<file path="config.mk">
export PLATFORM = asap7
export DESIGN_NAME = ipv_stream_scheduler_flat
export DESIGN_NICKNAME = d
export VERILOG_FILES = /design/src/rtl/ipv_stream_scheduler_if.sv /design/src/rtl/ipv_stream_scheduler.sv /design/src/flat_wrapper.sv
export SDC_FILE = /design/constraint.sdc
export NUM_CORES = 1
export LEC_CHECK = 0
export ABC_AREA = 1
export BUFFER_PORTS_ARGS = -buffer_cell BUFx2_ASAP7_75t_R
export CORE_AREA = 1.2 1.2 8.5 8.7
export CORNER = TC
export CTS_BUF_LIST = BUFx4_ASAP7_75t_R
export DETAILED_ROUTE_END_ITERATION = 6
export DIE_AREA = 0 0 9.7 9.9
export PLACE_DENSITY = 0.71
export SETUP_SLACK_MARGIN = 15.0
export SLEW_MARGIN = 10
export SYNTH_ARGS = -nofsm -noshare
export SYNTH_HDL_FRONTEND = slang
export SYNTH_SLANG_ARGS = --single-unit
</file>
<file path="constraint.sdc">
# times in ps, capacitances in fF
create_clock -name clk -period 350 [get_ports clk]
set_input_delay 70 -clock clk [delete_from_list [all_inputs] [get_ports clk]]
set_output_delay 70 -clock clk [all_outputs]
set_load 10 [all_outputs]
</file>
<file path="src/rtl/ipv_stream_scheduler_if.sv">
// Signal bundle between the IPV bit requesters, the shared popcount reducer and the VOV consumer.
// slave = the scheduler; master = everything around it.
interface ipv_stream_scheduler_if #(
    parameter int N = 4
) ();
    localparam int IDW = $clog2(N);

    logic [N-1:0]   req;
    logic [N-1:0]   src_bit;
    logic [N-1:0]   src_valid;
    logic [N-1:0]   gnt;
    logic           red_ipv;
    logic           red_valid;
    logic [3:0]     red_vov;
    logic           res_valid;
    logic [IDW-1:0] res_id;
    logic [3:0]     res_data;
    logic           res_err;
    logic           busy;

    modport slave (
        input  req, src_bit, src_valid, red_vov,
        output gnt, red_ipv, red_valid, res_valid, res_id, res_data, res_err, busy
    );

    modport master (
        output req, src_bit, src_valid, red_vov,
        input  gnt, red_ipv, red_valid, res_valid, res_id, res_data, res_err, busy
    );
endinterface

</file>
<file path="src/rtl/ipv_stream_scheduler.sv">
// Round-robin scheduler sharing one K-bit IPV popcount reducer between N lanes, with id/err tag realignment.
// Optional idle-lane timeout padding: define IPVS_TIMEOUT_EN.
module ipv_stream_scheduler #(
    parameter int N         = 4,
    parameter int K         = 4,
    parameter int RED_LAT   = 5,
    parameter int TO_CYCLES = 16
) (
    input  logic                  clk,
    input  logic                  rst,
    ipv_stream_scheduler_if.slave bus
);
    localparam int IDW = $clog2(N);
    localparam int CW  = $clog2(K + 1);

    typedef enum logic {IDLE, STREAM} state_t;

    typedef struct packed {
        logic           vld;
        logic [IDW-1:0] id;
        logic           err;
    } tag_t;

    state_t         state;
    logic [IDW-1:0] sel;
    logic [IDW-1:0] rr_ptr;
    logic [IDW-1:0] pick;
    logic [CW-1:0]  bit_cnt;
    tag_t           tag_pipe [RED_LAT];
    logic           tag_busy;
    logic           valid_in;
    logic           bit_in;
    logic           acc;
    logic           last;
    logic           tag_err;
    logic           pad;

    // Requester closest to rr_ptr in circular order wins.
    always_comb begin
        int best;
        best = N;
        pick = '0;
        for (int j = 0; j < N; j++) begin
            if (bus.req[j] && ((j + N - int'(rr_ptr)) % N) < best) begin
                best = (j + N - int'(rr_ptr)) % N;
                pick = IDW'(j);
            end
        end
    end

    always_comb begin
        valid_in = bus.src_valid[sel];
        bit_in   = bus.src_bit[sel];
        if (pad) begin
            valid_in = 1'b1;
            bit_in   = 1'b0;
        end
        acc = (state == STREAM) && valid_in;
    end

    assign last          = acc && (bit_cnt == CW'(K - 1));
    assign bus.red_valid = acc;
    assign bus.red_ipv   = acc & bit_in;

    always_ff @(posedge clk or posedge rst) begin
        if (rst) begin
            state   <= IDLE;
            bus.gnt <= '0;
            sel     <= '0;
            rr_ptr  <= '0;
            bit_cnt <= '0;
        end else begin
            case (state)
                IDLE: begin
                    if (|bus.req) begin
                        bus.gnt <= N'(1) << pick;
                        sel     <= pick;
                        bit_cnt <= '0;
                        state   <= STREAM;
                    end
                end
                STREAM: begin
                    if (acc && bit_cnt != CW'(K))
                        bit_cnt <= bit_cnt + 1'b1;
                    // Dropping gnt here leaves exactly one bubble cycle in IDLE before the next group.
                    if (last) begin
                        bus.gnt <= '0;
                        rr_ptr  <= (sel == IDW'(N - 1)) ? '0 : sel + 1'b1;
                        state   <= IDLE;
                    end
                end
                default: state <= IDLE;
            endcase
        end
    end

`ifdef IPVS_TIMEOUT_EN
    localparam int TW = $clog2(TO_CYCLES + 1);

    logic [TW-1:0] idle_cnt;

    // Once padding starts the lane is ignored until the group completes.
    always_ff @(posedge clk or posedge rst) begin
        if (rst) begin
            idle_cnt <= '0;
            pad      <= 1'b0;
        end else if (state != STREAM) begin
            idle_cnt <= '0;
            pad      <= 1'b0;
        end else if (!pad) begin
            if (bus.src_valid[sel])
                idle_cnt <= '0;
            else if (idle_cnt == TW'(TO_CYCLES - 1))
                pad <= 1'b1;
            else
                idle_cnt <= idle_cnt + 1'b1;
        end
    end

    assign tag_err = pad;
`else
    logic unused_ok;

    assign pad         = 1'b0;
    assign tag_err     = 1'b0;
    assign bus.res_err = 1'b0;
    assign unused_ok   = (TO_CYCLES > 0) ^ tag_pipe[RED_LAT-1].err;
`endif

    // Tag leaves the pipe in the same cycle the reducer presents that group's count.
    always_ff @(posedge clk or posedge rst) begin
        if (rst) begin
            for (int i = 0; i < RED_LAT; i++)
                tag_pipe[i] <= '0;
            bus.res_valid <= 1'b0;
            bus.res_id    <= '0;
            bus.res_data  <= '0;
`ifdef IPVS_TIMEOUT_EN
            bus.res_err   <= 1'b0;
`endif
        end else begin
            tag_pipe[0] <= tag_t'({last, sel, tag_err});
            for (int i = 1; i < RED_LAT; i++)
                tag_pipe[i] <= tag_pipe[i-1];
            bus.res_valid <= tag_pipe[RED_LAT-1].vld;
            if (tag_pipe[RED_LAT-1].vld) begin
                bus.res_id   <= tag_pipe[RED_LAT-1].id;
                bus.res_data <= bus.red_vov;
`ifdef IPVS_TIMEOUT_EN
                bus.res_err  <= tag_pipe[RED_LAT-1].err;
`endif
            end
        end
    end

    always_comb begin
        tag_busy = 1'b0;
        for (int i = 0; i < RED_LAT; i++)
            tag_busy |= tag_pipe[i].vld;
    end

    assign bus.busy = (state == STREAM) | tag_busy;
endmodule

</file>
<file path="src/flat_wrapper.sv">
// flat-port wrapper written by rule: the top's interface ports become plain ports
module ipv_stream_scheduler_flat 
#(
    parameter int N         = 4,
    parameter int K         = 4,
    parameter int RED_LAT   = 5,
    parameter int TO_CYCLES = 16
)
  (clk, rst, bus_req, bus_src_bit, bus_src_valid, bus_red_vov, bus_gnt, bus_red_ipv, bus_red_valid, bus_res_valid, bus_res_id, bus_res_data, bus_res_err, bus_busy);
  ipv_stream_scheduler_if #(.N(N)) bus_i ();
  input  logic clk;
  input  logic rst;
  input wire logic [$bits(bus_i.req)-1:0] bus_req;
  input wire logic [$bits(bus_i.src_bit)-1:0] bus_src_bit;
  input wire logic [$bits(bus_i.src_valid)-1:0] bus_src_valid;
  input wire logic [$bits(bus_i.red_vov)-1:0] bus_red_vov;
  output wire logic [$bits(bus_i.gnt)-1:0] bus_gnt;
  output wire logic [$bits(bus_i.red_ipv)-1:0] bus_red_ipv;
  output wire logic [$bits(bus_i.red_valid)-1:0] bus_red_valid;
  output wire logic [$bits(bus_i.res_valid)-1:0] bus_res_valid;
  output wire logic [$bits(bus_i.res_id)-1:0] bus_res_id;
  output wire logic [$bits(bus_i.res_data)-1:0] bus_res_data;
  output wire logic [$bits(bus_i.res_err)-1:0] bus_res_err;
  output wire logic [$bits(bus_i.busy)-1:0] bus_busy;
  assign bus_i.req = bus_req;
  assign bus_i.src_bit = bus_src_bit;
  assign bus_i.src_valid = bus_src_valid;
  assign bus_i.red_vov = bus_red_vov;
  assign bus_gnt = bus_i.gnt;
  assign bus_red_ipv = bus_i.red_ipv;
  assign bus_red_valid = bus_i.red_valid;
  assign bus_res_valid = bus_i.res_valid;
  assign bus_res_id = bus_i.res_id;
  assign bus_res_data = bus_i.res_data;
  assign bus_res_err = bus_i.res_err;
  assign bus_busy = bus_i.busy;
  ipv_stream_scheduler #(.N(N), .K(K), .RED_LAT(RED_LAT), .TO_CYCLES(TO_CYCLES)) u_core (.clk(clk), .rst(rst), .bus(bus_i));
endmodule
</file>
=== After elaboration in Yosys (flattened, before gate mapping) ===
Index checks and enable logic that the tools add are counted.

* Output and inout port bits: 15
* Register bits: 34
* Input bits: 18

* Order comparisons: 5
* Bitwise gates (word level): 11
* Mux-type cells: 20
* Shifts and indexed selects: 1
* Reductions and logical operators: 16
* Add/subtract/negate cells: 6
* Equality and inequality tests: 6

{| class="wikitable"
|+ Operators by type and width
! kind !! number
|-
| < comparator 3 x 32 -> 1 bit || 3
|-
| two-way mux 32 bit || 3
|-
| subtractor 3 x 2 -> 4 bit, first input constant || 4
|-
| two-way mux 4 bit || 2
|-
| case mux 4 bit (2 select lines) || 1
|-
| AND reduction 2 bit || 4
|-
| OR reduction 2 bit || 4
|-
| logical AND 1 bit || 7
|-
| two-way mux 2 bit || 3
|-
| two-way mux 3 bit || 2
|-
| case mux 3 bit (2 select lines) || 1
|-
| bitwise AND 1 bit || 5
|-
| two-way mux 1 bit || 5
|-
| bitwise OR 1 bit || 5
|-
| binary-select mux 1 bit (select 2 bit) || 2
|-
| < comparator 3 x 4 -> 1 bit, second input constant || 1
|-
| inequality test 2 bit, second input constant || 2
|-
| OR reduction 4 bit || 1
|-
| << shifter 1 x 2 -> 4 bit, first input constant || 1
|-
| adder 3 x 1 -> 3 bit, second input constant || 1
|-
| equality test 3 x 2 -> 1 bit, second input constant || 1
|-
| < comparator 2 x 3 -> 1 bit, second input constant || 1
|-
| inequality test 3 bit, second input constant || 1
|-
| adder 2 x 1 -> 2 bit, second input constant || 1
|-
| other kinds (4) || 4
|}

=== Longest topological paths before layout ===
Gate-level depths: netlist of the first run.

* Depth in word-level cells: 18
* Depth in mapped cells: 10
* Gate-level depth less buffers: 9

=== Worst setup path after synthesis of the first run ===
No wires, ideal clock.

* Kind: reg2out
* From: reg u_core.sel[0]
* To: out bus_red_ipv
* Slack: 32.7 ps
* Required time: 280.0 ps
* Cell stages (with the launch flop): 8
* Path buffers: 1
* Arrival: 247.3 ps
* Cell sequence: DFFASRHQNx1 BUFx12f INVx8 NOR2x2 NOR2x2 INVx2 AOI21x1 OA21x2

* Cells in the longest elaborated chain, start to end: 4
* Elaborated cells between the ends (all ways): 6
* Those cells by class: mux: 4; bitwise: 1; reduce/logical: 1

{| class="wikitable"
|+ Ends and longest elaborated chain
! item !! line !! text
|-
| start: declaration || ipv_stream_scheduler.sv:25 || <nowiki>logic [IDW-1:0] sel;</nowiki>
|-
| start signal: assignment || ipv_stream_scheduler.sv:77 || <nowiki>sel <= pick;</nowiki>
|-
| binary-select mux 1 bit (select 2 bit) || ipv_stream_scheduler.sv:52 || <nowiki>valid_in = bus.src_valid[sel];</nowiki>
|-
| two-way mux 1 bit (not written as such) || ipv_stream_scheduler.sv:52 ||
|-
| logical AND 1 bit || ipv_stream_scheduler.sv:58 || <nowiki>acc = (state == STREAM) && valid_in;</nowiki>
|-
| via bus_red_valid || flat_wrapper.sv:19 || <nowiki>output wire logic [$bits(bus_i.red_valid)-1:0] bus_red_valid;</nowiki>
|-
| bitwise AND 1 bit || ipv_stream_scheduler.sv:63 || <nowiki>assign bus.red_ipv = acc & bit_in;</nowiki>
|-
| end: declaration || flat_wrapper.sv:18 || <nowiki>output wire logic [$bits(bus_i.red_ipv)-1:0] bus_red_ipv;</nowiki>
|}

The timed path passes the listed nets, and every way through them passes these cells. The select of a mux whose other input is x is not followed.

=== Worst setup path after layout of the first run ===
* From: reg u_core.sel[0]
* To: out bus_red_ipv

* Cells in the longest elaborated chain, start to end: 4
* Elaborated cells between the ends (all ways): 6
* Those cells by class: mux: 4; bitwise: 1; reduce/logical: 1

{| class="wikitable"
|+ Ends and longest elaborated chain
! item !! line
|-
| binary-select mux 1 bit (select 2 bit) || ipv_stream_scheduler.sv:52
|-
| two-way mux 1 bit (not written as such) || ipv_stream_scheduler.sv:52
|-
| logical AND 1 bit || ipv_stream_scheduler.sv:58
|-
| bitwise AND 1 bit (*) || ipv_stream_scheduler.sv:63
|}

Mark *: on every way between the ends. The rest lies on a longest branch, timed or not. The select of a mux whose other input is x is not followed.

==> flow_summary.toml, run 1 <==
[sta]
setup_viol = 0
max_slew_margin_pct = 67.4
post-route-period-util_pct = 93.0
fin_worst_skew_ps = 3.21
final.setup.tns_ps = 0
rsz0062_at_grt = "no"
slew_violations = 0
period_minus_slack_ps = 325
hold_violations = 0
clock.fmax_mhz = 3070
worst_pin_slew_ps = 104

[floorplan]
die_h_um = 9.90
dieArea_um2 = 96.0
die_width_um = 9.70
rows = 27
initial_core_util_pct = 45.1
core_um2 = 52.8
pin_count = 33

[drt]
wire_per_inst_um = 1.22
routed_wl_um = 351
ant_nets = 0
via_per_inst = 5.03
wl_m3_um = 164
num_vias = 1448
wl_m4_um = 31
drt-m2-wl_um = 146
firstDrtPassIters = 2
post-route-drc-count = 0
dr.first_iter.drc_count = 17

[clock_tree]
numCtsBuffers = 5
clockBufferDepth = 2
cts.sinks = 34
clkLatencyLatePin_ps = 54
clock-root-buffer = "BUFx4"
tritoncts = "built"
cts_hold_buf = 0
htreeDepth = 2
clk_pin_slew_ps = 21

[yosys]
synth_seq_cells = 34
ys_types = 29
synthMostInstantiatedCell = "INVx1"
syn_inst = 163
synth.largest_area_cell = "DFFASRHQNx1"
async_reset_ff_share_pct = 100
ys_top_cells_by_count = "39 x INVx1, 34 x DFFASRHQNx1, 14 x NOR2x1"
ys_top_cells_by_area = "DFFASRHQNx1 54%, INVx1 7.2%, NOR2x1 5.2%"
synth_top_area_share_pct = 54.2
synth_area_um2 = 23.8
syn-mean-instance-area_um2 = 0.146
yosys_warnings = 1
ys.flop_type = "DFFASRHQNx1"
seq_area_frac_synth_pct = 54.2

[pwr]
ir_drop_uv = 3610
total_power_mw = 0.608
powerDensity_nw_per_um2 = 20500
p_leak_nw = 17.9

[min_path]
worstHoldPathType = "in2reg"
min_from = "bus_red_vov[2]"

[critical_path]
worstRegToRegCells = 8
endpoint_kind = "primary output"
crit_end = "bus_red_ipv"
worstSetupStartpointType = "flip-flop"
cpMaxStageDelayCell = "DFFASRHQNx1"
r2r_start = "u_core.rr_ptr[0]$_DFFE_PP0P_"
cp-startpoint = "u_core.sel[0]$_DFFE_PP0P_"
crit_arrival_ps = 255
crit_path_frequent_cell = "OA21x2"
critical_path.max_stage_delay_ps = 62
crit_chain = "BUFx6f -> BUFx3 -> OA21x2 -> OA21x2 -> OA21x2 -> BUFx4f"
worstPathMaxFanout = 5
critPathKind = "reg2out"
r2r_slack_ps = 78
r2r_end = "u_core.sel[1]$_DFFE_PP0P_"
worstPathRequired_ps = 280

[place]
gp_congestion = 0.495
io_buffer_count = 31
dp.cells = 278
dp_hpwl_um = 279

[global_route]
first_global_vias = 1483
grt.total_usage_pct = 4.93
globalRoute.totalOverflow = 0
grt_start_max_net_pins = 35
grt_pass1_wl_um = 624

[final_layout]
multi_input_area_um2 = 8.11
fill_cells = 290
regArea_um2 = 12.9
diodes = 0
final-instance-count-excl-fill = 288
fin_nets = 251
drive_above_1_share_pct = 28.6
area_growth_pct = 24.8

[job]
maxCapViolCount = 0

[status]
status = "complete, no violations"
==> layer usage <==
metal / global-route usage [%] / part of all wire, % / vias up
M4: 2.75 / 8.8 / 11
M5: 1.35 / 2.6 / 0
M6: 0 / 0 / 0
M2: 10.2 / 42 / 790
M1: - / - / 590
M3: 9.76 / 47 / 57
M7: 0 / 0 / -
==> flip-flops by register name (all words and copies together), names as in the netlist <==
name                  count
u_core.bus.res_data       4
u_core.bus.res_id         2
u_core.sel                2
u_core.state              1
u_core.bus.gnt            4
u_core.rr_ptr             2
u_core.bit_cnt            3
u_core.tag_pipe          15
u_core.bus.res_valid      1
==> worst min-delay path by stage <==
stage	slack (ps)	endpoint	depth (start not counted)
6_report	35	u_core.bus.res_data[2]$_DFFE_PP0P_	2
5_1_grt	32	u_core.bus.res_data[2]$_DFFE_PP0P_	2
4_1_cts	34	u_core.bus.res_data[0]$_DFFE_PP0P_	2
3_5_place_dp	47	u_core.tag_pipe[10]$_DFF_PP0_	1
3_3_place_gp	47	u_core.tag_pipe[5]$_DFF_PP0_	1
2_1_floorplan	47	u_core.tag_pipe[10]$_DFF_PP0_	1
==> power breakdown <==
| part | internal, mW | switching, mW | leakage, nW |
|---|---|---|---|
| Clock | 0.0322 | 0.0369 | 0.819 |
| Combinational | 0.116 | 0.212 | 11.3 |
| Sequential | 0.179 | 0.0319 | 5.77 |
| Total | 0.327 | 0.281 | 17.9 |
==> critical path: cells and delay by family (launching register included) <==
family | cells | cell delay [ps]
compound gates | 3 | 63
buf+inv | 3 | 74
flops | 1 | 62
==> timing repair <==
action	in CTS	in global routing
resized for setup	1	2
gates cloned	0	0
setup buffers	2	0
pin swaps	1	0
setup endpoints to repair	2	2
==> layout make-up <==
type | instances | area share, %
timing repair buffer | 36 | 9.43
clock inverter | 2 | 0.393
multi-input combinational | 78 | 27.3
inverter | 43 | 6.88
tie | 35 | 5.16
clock buffer | 6 | 2.06
tap | 54 | 5.31
sequential | 34 | 43.4
==> cell usage in the layout, fill, tap and decap left out, drive strengths merged <==
cell type  count
NAND2         12
DFFASRHQN     34
NAND3          2
OR3            3
OR2            1
XOR2           1
OR4            1
TIEHI         34
AND3           1
AOI21          7
INV           45
OA21           8
AO21           9
OAI22          1
AND2           4
OAI21          9
BUF           42
AOI211         1
TIELO          1
AO22           1
NOR2          16
NOR3           1
==> per-stage QoR <==
step / worst slack [ps] / util [%] / instance area, µm² / hold WS (ps)
3_5_place_dp: 44.5 / 54.3 / 28.6 / 47.0
2_1_floorplan: 32.7 / - / 25.2 / 46.6
4_1_cts: 21.6 / 56.2 / 29.6 / 34.2
3_3_place_gp: 45.5 / 54.3 / 28.6 / 47.0
5_1_grt: 16.3 / 56.2 / 29.7 / 32.4
6_report: 24.6 / 56.2 / 29.7 / 35.3
==> logic make-up after synthesis <==
| group | synth area share [%] |
|---|---|
| AOI/OAI and AO/OA | 16.6 |
| DFF | 54.2 |
| and+or+nand+nor | 16.8 |
| other | 0.368 |
| buffers and inverters | 11.3 |
| xor gates and xnor gates | 0.674 |
No activity file was read; power rests on OpenSTA's default activity.
==> run 2: changes to the inputs <==
--- a/config.mk
+++ b/config.mk
@@ -12,7 +12,8 @@
 export CTS_BUF_LIST = BUFx4_ASAP7_75t_R
 export DETAILED_ROUTE_END_ITERATION = 6
 export DIE_AREA = 0 0 9.7 9.9
-export PLACE_DENSITY = 0.71
+export GPL_TIMING_DRIVEN = 0
+export PLACE_DENSITY_LB_ADDON = 0.2
 export SETUP_SLACK_MARGIN = 15.0
 export SLEW_MARGIN = 10
 export SYNTH_ARGS = -nofsm -noshare
==> flow_summary.toml, run 2 (synthesis results as in run 1) <==
[status]
status = "complete, no violations"

[sta]
clock.fmax_mhz = 3060
worst_pin_slew_ps = 122
setup_viol = 0
max_slew_margin_pct = 61.9
post-route-period-util_pct = 93.4
final.setup.tns_ps = 0
hold_violations = 0
rsz0062_at_grt = "yes"
slew_violations = 0
period_minus_slack_ps = 327
fin_worst_skew_ps = 3.12

[global_route]
first_global_vias = 1416
grt_pass1_wl_um = 607
grt_start_max_net_pins = 15
globalRoute.totalOverflow = 0
grt.total_usage_pct = 4.78

[floorplan]
core_um2 = 52.8
rows = 27
pin_count = 33
die_width_um = 9.70
dieArea_um2 = 96.0
die_h_um = 9.90
initial_core_util_pct = 45.1

[clock_tree]
clk_pin_slew_ps = 23
numCtsBuffers = 5
clkLatencyLatePin_ps = 55
cts.sinks = 34
clockBufferDepth = 2
clock-root-buffer = "BUFx4"
tritoncts = "built"
htreeDepth = 2

[final_layout]
largest_reg_flops = 15
diodes = 0
fill_cells = 304
area_growth_pct = 27.7
top_register = "u_core.tag_pipe"
layout_common_cells = "38 x INVx1, 34 x DFFASRHQNx1, 34 x TIEHIx1"
drive_above_1_share_pct = 30.1
fin_nets = 256
top_regs = "u_core.tag_pipe (15), u_core.bus.gnt (4), u_core.bus.res_data (4)"
final-instance-count-excl-fill = 293
final_common_cell = "INVx1"

[place]
dp_hpwl_um = 275
gp_congestion = 0.499
dp.cells = 282
io_buffer_count = 30

[critical_path]
worstPathRequired_ps = 280
worstPathMaxFanout = 6
r2r_slack_ps = 71
cpMaxStageDelayCell = "DFFASRHQNx1"
critPathBufInv = 4
crit_path_frequent_cell = "NOR2x2"
critPathKind = "reg2out"
crit_arrival_ps = 257
endpoint_kind = "primary output"
cp.depth = 8
r2r_end = "u_core.bit_cnt[1]$_DFFE_PP0P_"
crit_chain = "BUFx12 -> INVx8 -> NOR2x2 -> NOR2x2 -> INVx2 -> AOI21x1 -> OA21x2 -> BUFx6f"
r2r_start = "u_core.sel[0]$_DFFE_PP0P_"
crit_family = "buffers and inverters"
worstSetupStartpointType = "flip-flop"
worstRegToRegCells = 11
critical_path.max_stage_delay_ps = 63

[drt]
post-route-drc-count = 0
ant_nets = 0
routed_wl_um = 342
via_per_inst = 5.04
dr.first_iter.drc_count = 30
wire_per_inst_um = 1.17
num_vias = 1476
firstDrtPassIters = 3

[min_path]
worstHoldPathType = "in2reg"
min_from = "bus_red_vov[2]"
hold_depth = 2
hold_path_end = "u_core.bus.res_data[2]$_DFFE_PP0P_"

[pwr]
p_leak_nw = 19.1
powerDensity_nw_per_um2 = 20500
ir_drop_uv = 3750

[job]
maxCapViolCount = 0
[run 2: changes by cell type in the layout (fill, tap and decap cells not counted), sizes merged]
| cell | previous run | this run |
|---|---|---|
| INV | 45 | 46 |
| BUF | 42 | 46 |
[run 2: worst max-delay path by stage]
stage,end,from,slack (ps)
floorplan,bus_red_ipv,u_core.sel[0]$_DFFE_PP0P_,33
global placement,bus_red_ipv,u_core.sel[0]$_DFFE_PP0P_,52
detailed placement,bus_red_ipv,u_core.sel[0]$_DFFE_PP0P_,53
CTS,bus_red_ipv,u_core.sel[0]$_DFFE_PP0P_,14
global route,bus_red_ipv,u_core.sel[0]$_DFFE_PP0P_,14
finish,bus_red_ipv,u_core.sel[0]$_DFFE_PP0P_,23
[run 2: metrics by stage]
step / hold WS (ps) / setup WS (ps) / cell area, µm² / util (%) / power, mW
2_1_floorplan: 46.6 / 32.7 / 25.2 / - / 0.495
4_1_cts: 30.5 / 14.2 / 30.2 / 57.2 / 0.621
3_3_place_gp: 46.8 / 52.5 / 29.0 / 54.9 / 0.542
5_1_grt: 29.3 / 13.9 / 30.4 / 57.6 / 0.650
3_5_place_dp: 47.3 / 53.2 / 29.3 / 55.5 / 0.545
6_report: 31.7 / 23.1 / 30.4 / 57.6 / 0.624
[run 2: final cells by class]
| class | instances | area, µm² | share of cell area (%) |
|---|---|---|---|
| buffer | 6 | 0.642 | 2.11 |
| clock inverter | 3 | 0.248 | 0.816 |
| tie | 35 | 1.53 | 5.04 |
| timing repair buffer | 35 | 2.83 | 9.31 |
| sequential | 34 | 12.9 | 42.4 |
| inverter | 43 | 2.04 | 6.72 |
| tap | 54 | 1.57 | 5.18 |
| clock buffer | 5 | 0.510 | 1.68 |
| multi-input combinational | 78 | 8.11 | 26.7 |
[run 2: timing repair]
action	in CTS	in global routing
gates resized for setup	2	4
setup buffers	1	2
hold buffers	0	0
pin swaps	1	0
setup endpoints to repair	3	2
[run 2: power breakdown]
part,switching [mW],internal [mW]
Combinational,0.216,0.128
Clock,0.0414,0.0299
Sequential,0.0299,0.179
[run 2: layer usage]
layer | track usage (%) | routed length [µm] | vias up
M1 | - | - | 600
M2 | 10.4 | 136 | 785
M4 | 2.38 | 28 | 23
M3 | 8.79 | 159 | 68
M7 | 0 | 0 | -
M5 | 2.05 | 17 | 0
M6 | 0 | 0 | 0
==> run 3: changes to the inputs <==
--- a/config.mk
+++ b/config.mk
@@ -7,11 +7,12 @@
 export LEC_CHECK = 0
 export ABC_AREA = 1
 export BUFFER_PORTS_ARGS = -buffer_cell BUFx2_ASAP7_75t_R
-export CORE_AREA = 1.2 1.2 8.5 8.7
+export CAP_MARGIN = 5
+export CORE_AREA = 1.2 1.2 8.1 8.3
 export CORNER = TC
 export CTS_BUF_LIST = BUFx4_ASAP7_75t_R
 export DETAILED_ROUTE_END_ITERATION = 6
-export DIE_AREA = 0 0 9.7 9.9
+export DIE_AREA = 0 0 9.3 9.5
 export GPL_TIMING_DRIVEN = 0
 export PLACE_DENSITY_LB_ADDON = 0.2
 export SETUP_SLACK_MARGIN = 15.0
==> constraint.sdc (replaced) <==
# times in ps, capacitances in fF
create_clock -name clk -period 288 [get_ports clk]
set_input_delay 57.6 -clock clk [delete_from_list [all_inputs] [get_ports clk]]
set_output_delay 57.6 -clock clk [all_outputs]
set_load 10 [all_outputs]
==> flow_summary.toml, run 3 (synthesis results as in run 1) <==
[status]
status = "complete, but fails checks"
violations = "setup timing"

[floorplan]
rows = 25
core_um2 = 46.3
dieArea_um2 = 88.4
die_h_um = 9.50
initial_core_util_pct = 51.4
die_width_um = 9.30
pin_count = 33

[drt]
top_layer_used = "M5"
dr.first_iter.drc_count = 23
post-route-drc-count = 0
num_vias = 1481
firstDrtPassIters = 2
via_per_inst = 5.04
routed_wl_um = 338
wl_m3_um = 154
wire_per_inst_um = 1.15
wl_m4_um = 35
ant_nets = 0
drt-m2-wl_um = 136

[final_layout]
drive_above_1_share_pct = 32.8
top_register = "u_core.tag_pipe"
largest_reg_flops = 15
layout_common_cells = "36 x INVx1, 34 x DFFASRHQNx1, 34 x TIEHIx1"
top_regs = "u_core.tag_pipe (15), u_core.bus.gnt (4), u_core.bus.res_data (4)"
diodes = 0
area_growth_pct = 29.5
final-instance-count-excl-fill = 294
final_area_um2 = 30.8
fin_nets = 261
final_common_cell = "INVx1"

[place]
gp_congestion = 0.516
placed_area_um2 = 28.8
dp_hpwl_um = 258
dp.cells = 276
io_buffer_count = 30

[clock_tree]
clockBufferDepth = 2
htreeDepth = 2
tritoncts = "built"
cts_hold_buf = 0
clock-root-buffer = "BUFx4"
clk_pin_slew_ps = 22
cts.sinks = 34
clkLatencyLatePin_ps = 55
numCtsBuffers = 5

[global_route]
globalRoute.totalOverflow = 0
grt.total_usage_pct = 5.20
first_global_vias = 1359
grt_pass1_wl_um = 593
grt_start_max_net_pins = 35

[critical_path]
critPathKind = "reg2out"
worstPathRequired_ps = 230
endpoint_kind = "primary output"
crit_arrival_ps = 253
worstPathMaxFanout = 6
worstSetupStartpointType = "flip-flop"

[job]
maxCapViolCount = 0

[sta]
clock.fmax_mhz = 3220
worst_pin_slew_ps = 139
slew_violations = 0
final.setup.tns_ps = -45.6
period_minus_slack_ps = 311
hold_violations = 0
max_slew_margin_pct = 56.4
fin_hold_ws_ps = 21.4
rsz0062_at_grt = "yes"
setup_slack_ps = -22.6
fin_worst_skew_ps = 3.13
setup_viol = 3
post-route-period-util_pct = 108

[min_path]
worstHoldPathType = "in2reg"

[pwr]
p_leak_nw = 20.0
total_power_mw = 0.790
powerDensity_nw_per_um2 = 25600
ir_drop_uv = 5200
[run 3: final timing paths]
path	cells past startpoint	slack, ps	endpoint	start
max	8	-23	bus_red_ipv	u_core.sel[0]$_DFFE_PP0P_
min	2	21	u_core.bus.res_data[0]$_DFFE_PP0P_	bus_red_vov[0]
max reg2reg	12	17	u_core.bus.gnt[0]$_DFFE_PP0P_	u_core.sel[0]$_DFFE_PP0P_
min reg2reg	1	43	u_core.tag_pipe[5]$_DFF_PP0_	u_core.tag_pipe[9]$_DFF_PP0_
max in group asynchronous	2	226	u_core.rr_ptr[0]$_DFFE_PP0P_	rst
min in group asynchronous	2	32	u_core.tag_pipe[1]$_DFF_PP0_	rst
[run 3: layout make-up]
cell class              count  area, µm²
flip-flops and latches     34       12.9
plain buffers               6      0.642
fillers                   257       15.5
inverters                  43       2.08
clock buffers               5      0.510
tie cells                  35       1.53
multi-input cells          78       8.12
clock inverters             3      0.248
well taps                  50       1.46
repair buffers             40       3.31
[run 3: layer usage]
layer | track usage (%) | vias up
M1 | - | 610
M2 | 10.8 | 802
M3 | 9.96 | 55
M4 | 3.15 | 14
M5 | 1.60 | 0
M6 | 0 | 0
M7 | 0 | -
[run 3: critical path, cell delays in order (launching register included)]
cell and delay (ps):
DFFASRHQNx1 63, BUFx12 33, INVx8 10, NOR2x2 10, NOR2x2 11, INVx2 8
AOI21x1 13, OA21x2 25, BUFx6f 22
[run 3: repair_timing]
item / in CTS / in global routing
pin swaps: 1 / 8
cloned: 0 / 0
resized for setup: 12 / 2
setup endpoints to repair: 3 / 10
setup buffers: 6 / 4
[run 3: per-stage QoR]
step	setup slack (ps)	utilization, %
floorplan	-15.4	-
global placement	5.90	62.3
detailed placement	4.52	62.3
CTS	-23.5	65.6
global route	-33.1	66.5
finish	-22.6	66.5
[run 3: where the power goes]
group | internal, mW | switching (mW)
clock | 0.0364 | 0.0498
combinational | 0.180 | 0.270
sequential | 0.217 | 0.0350
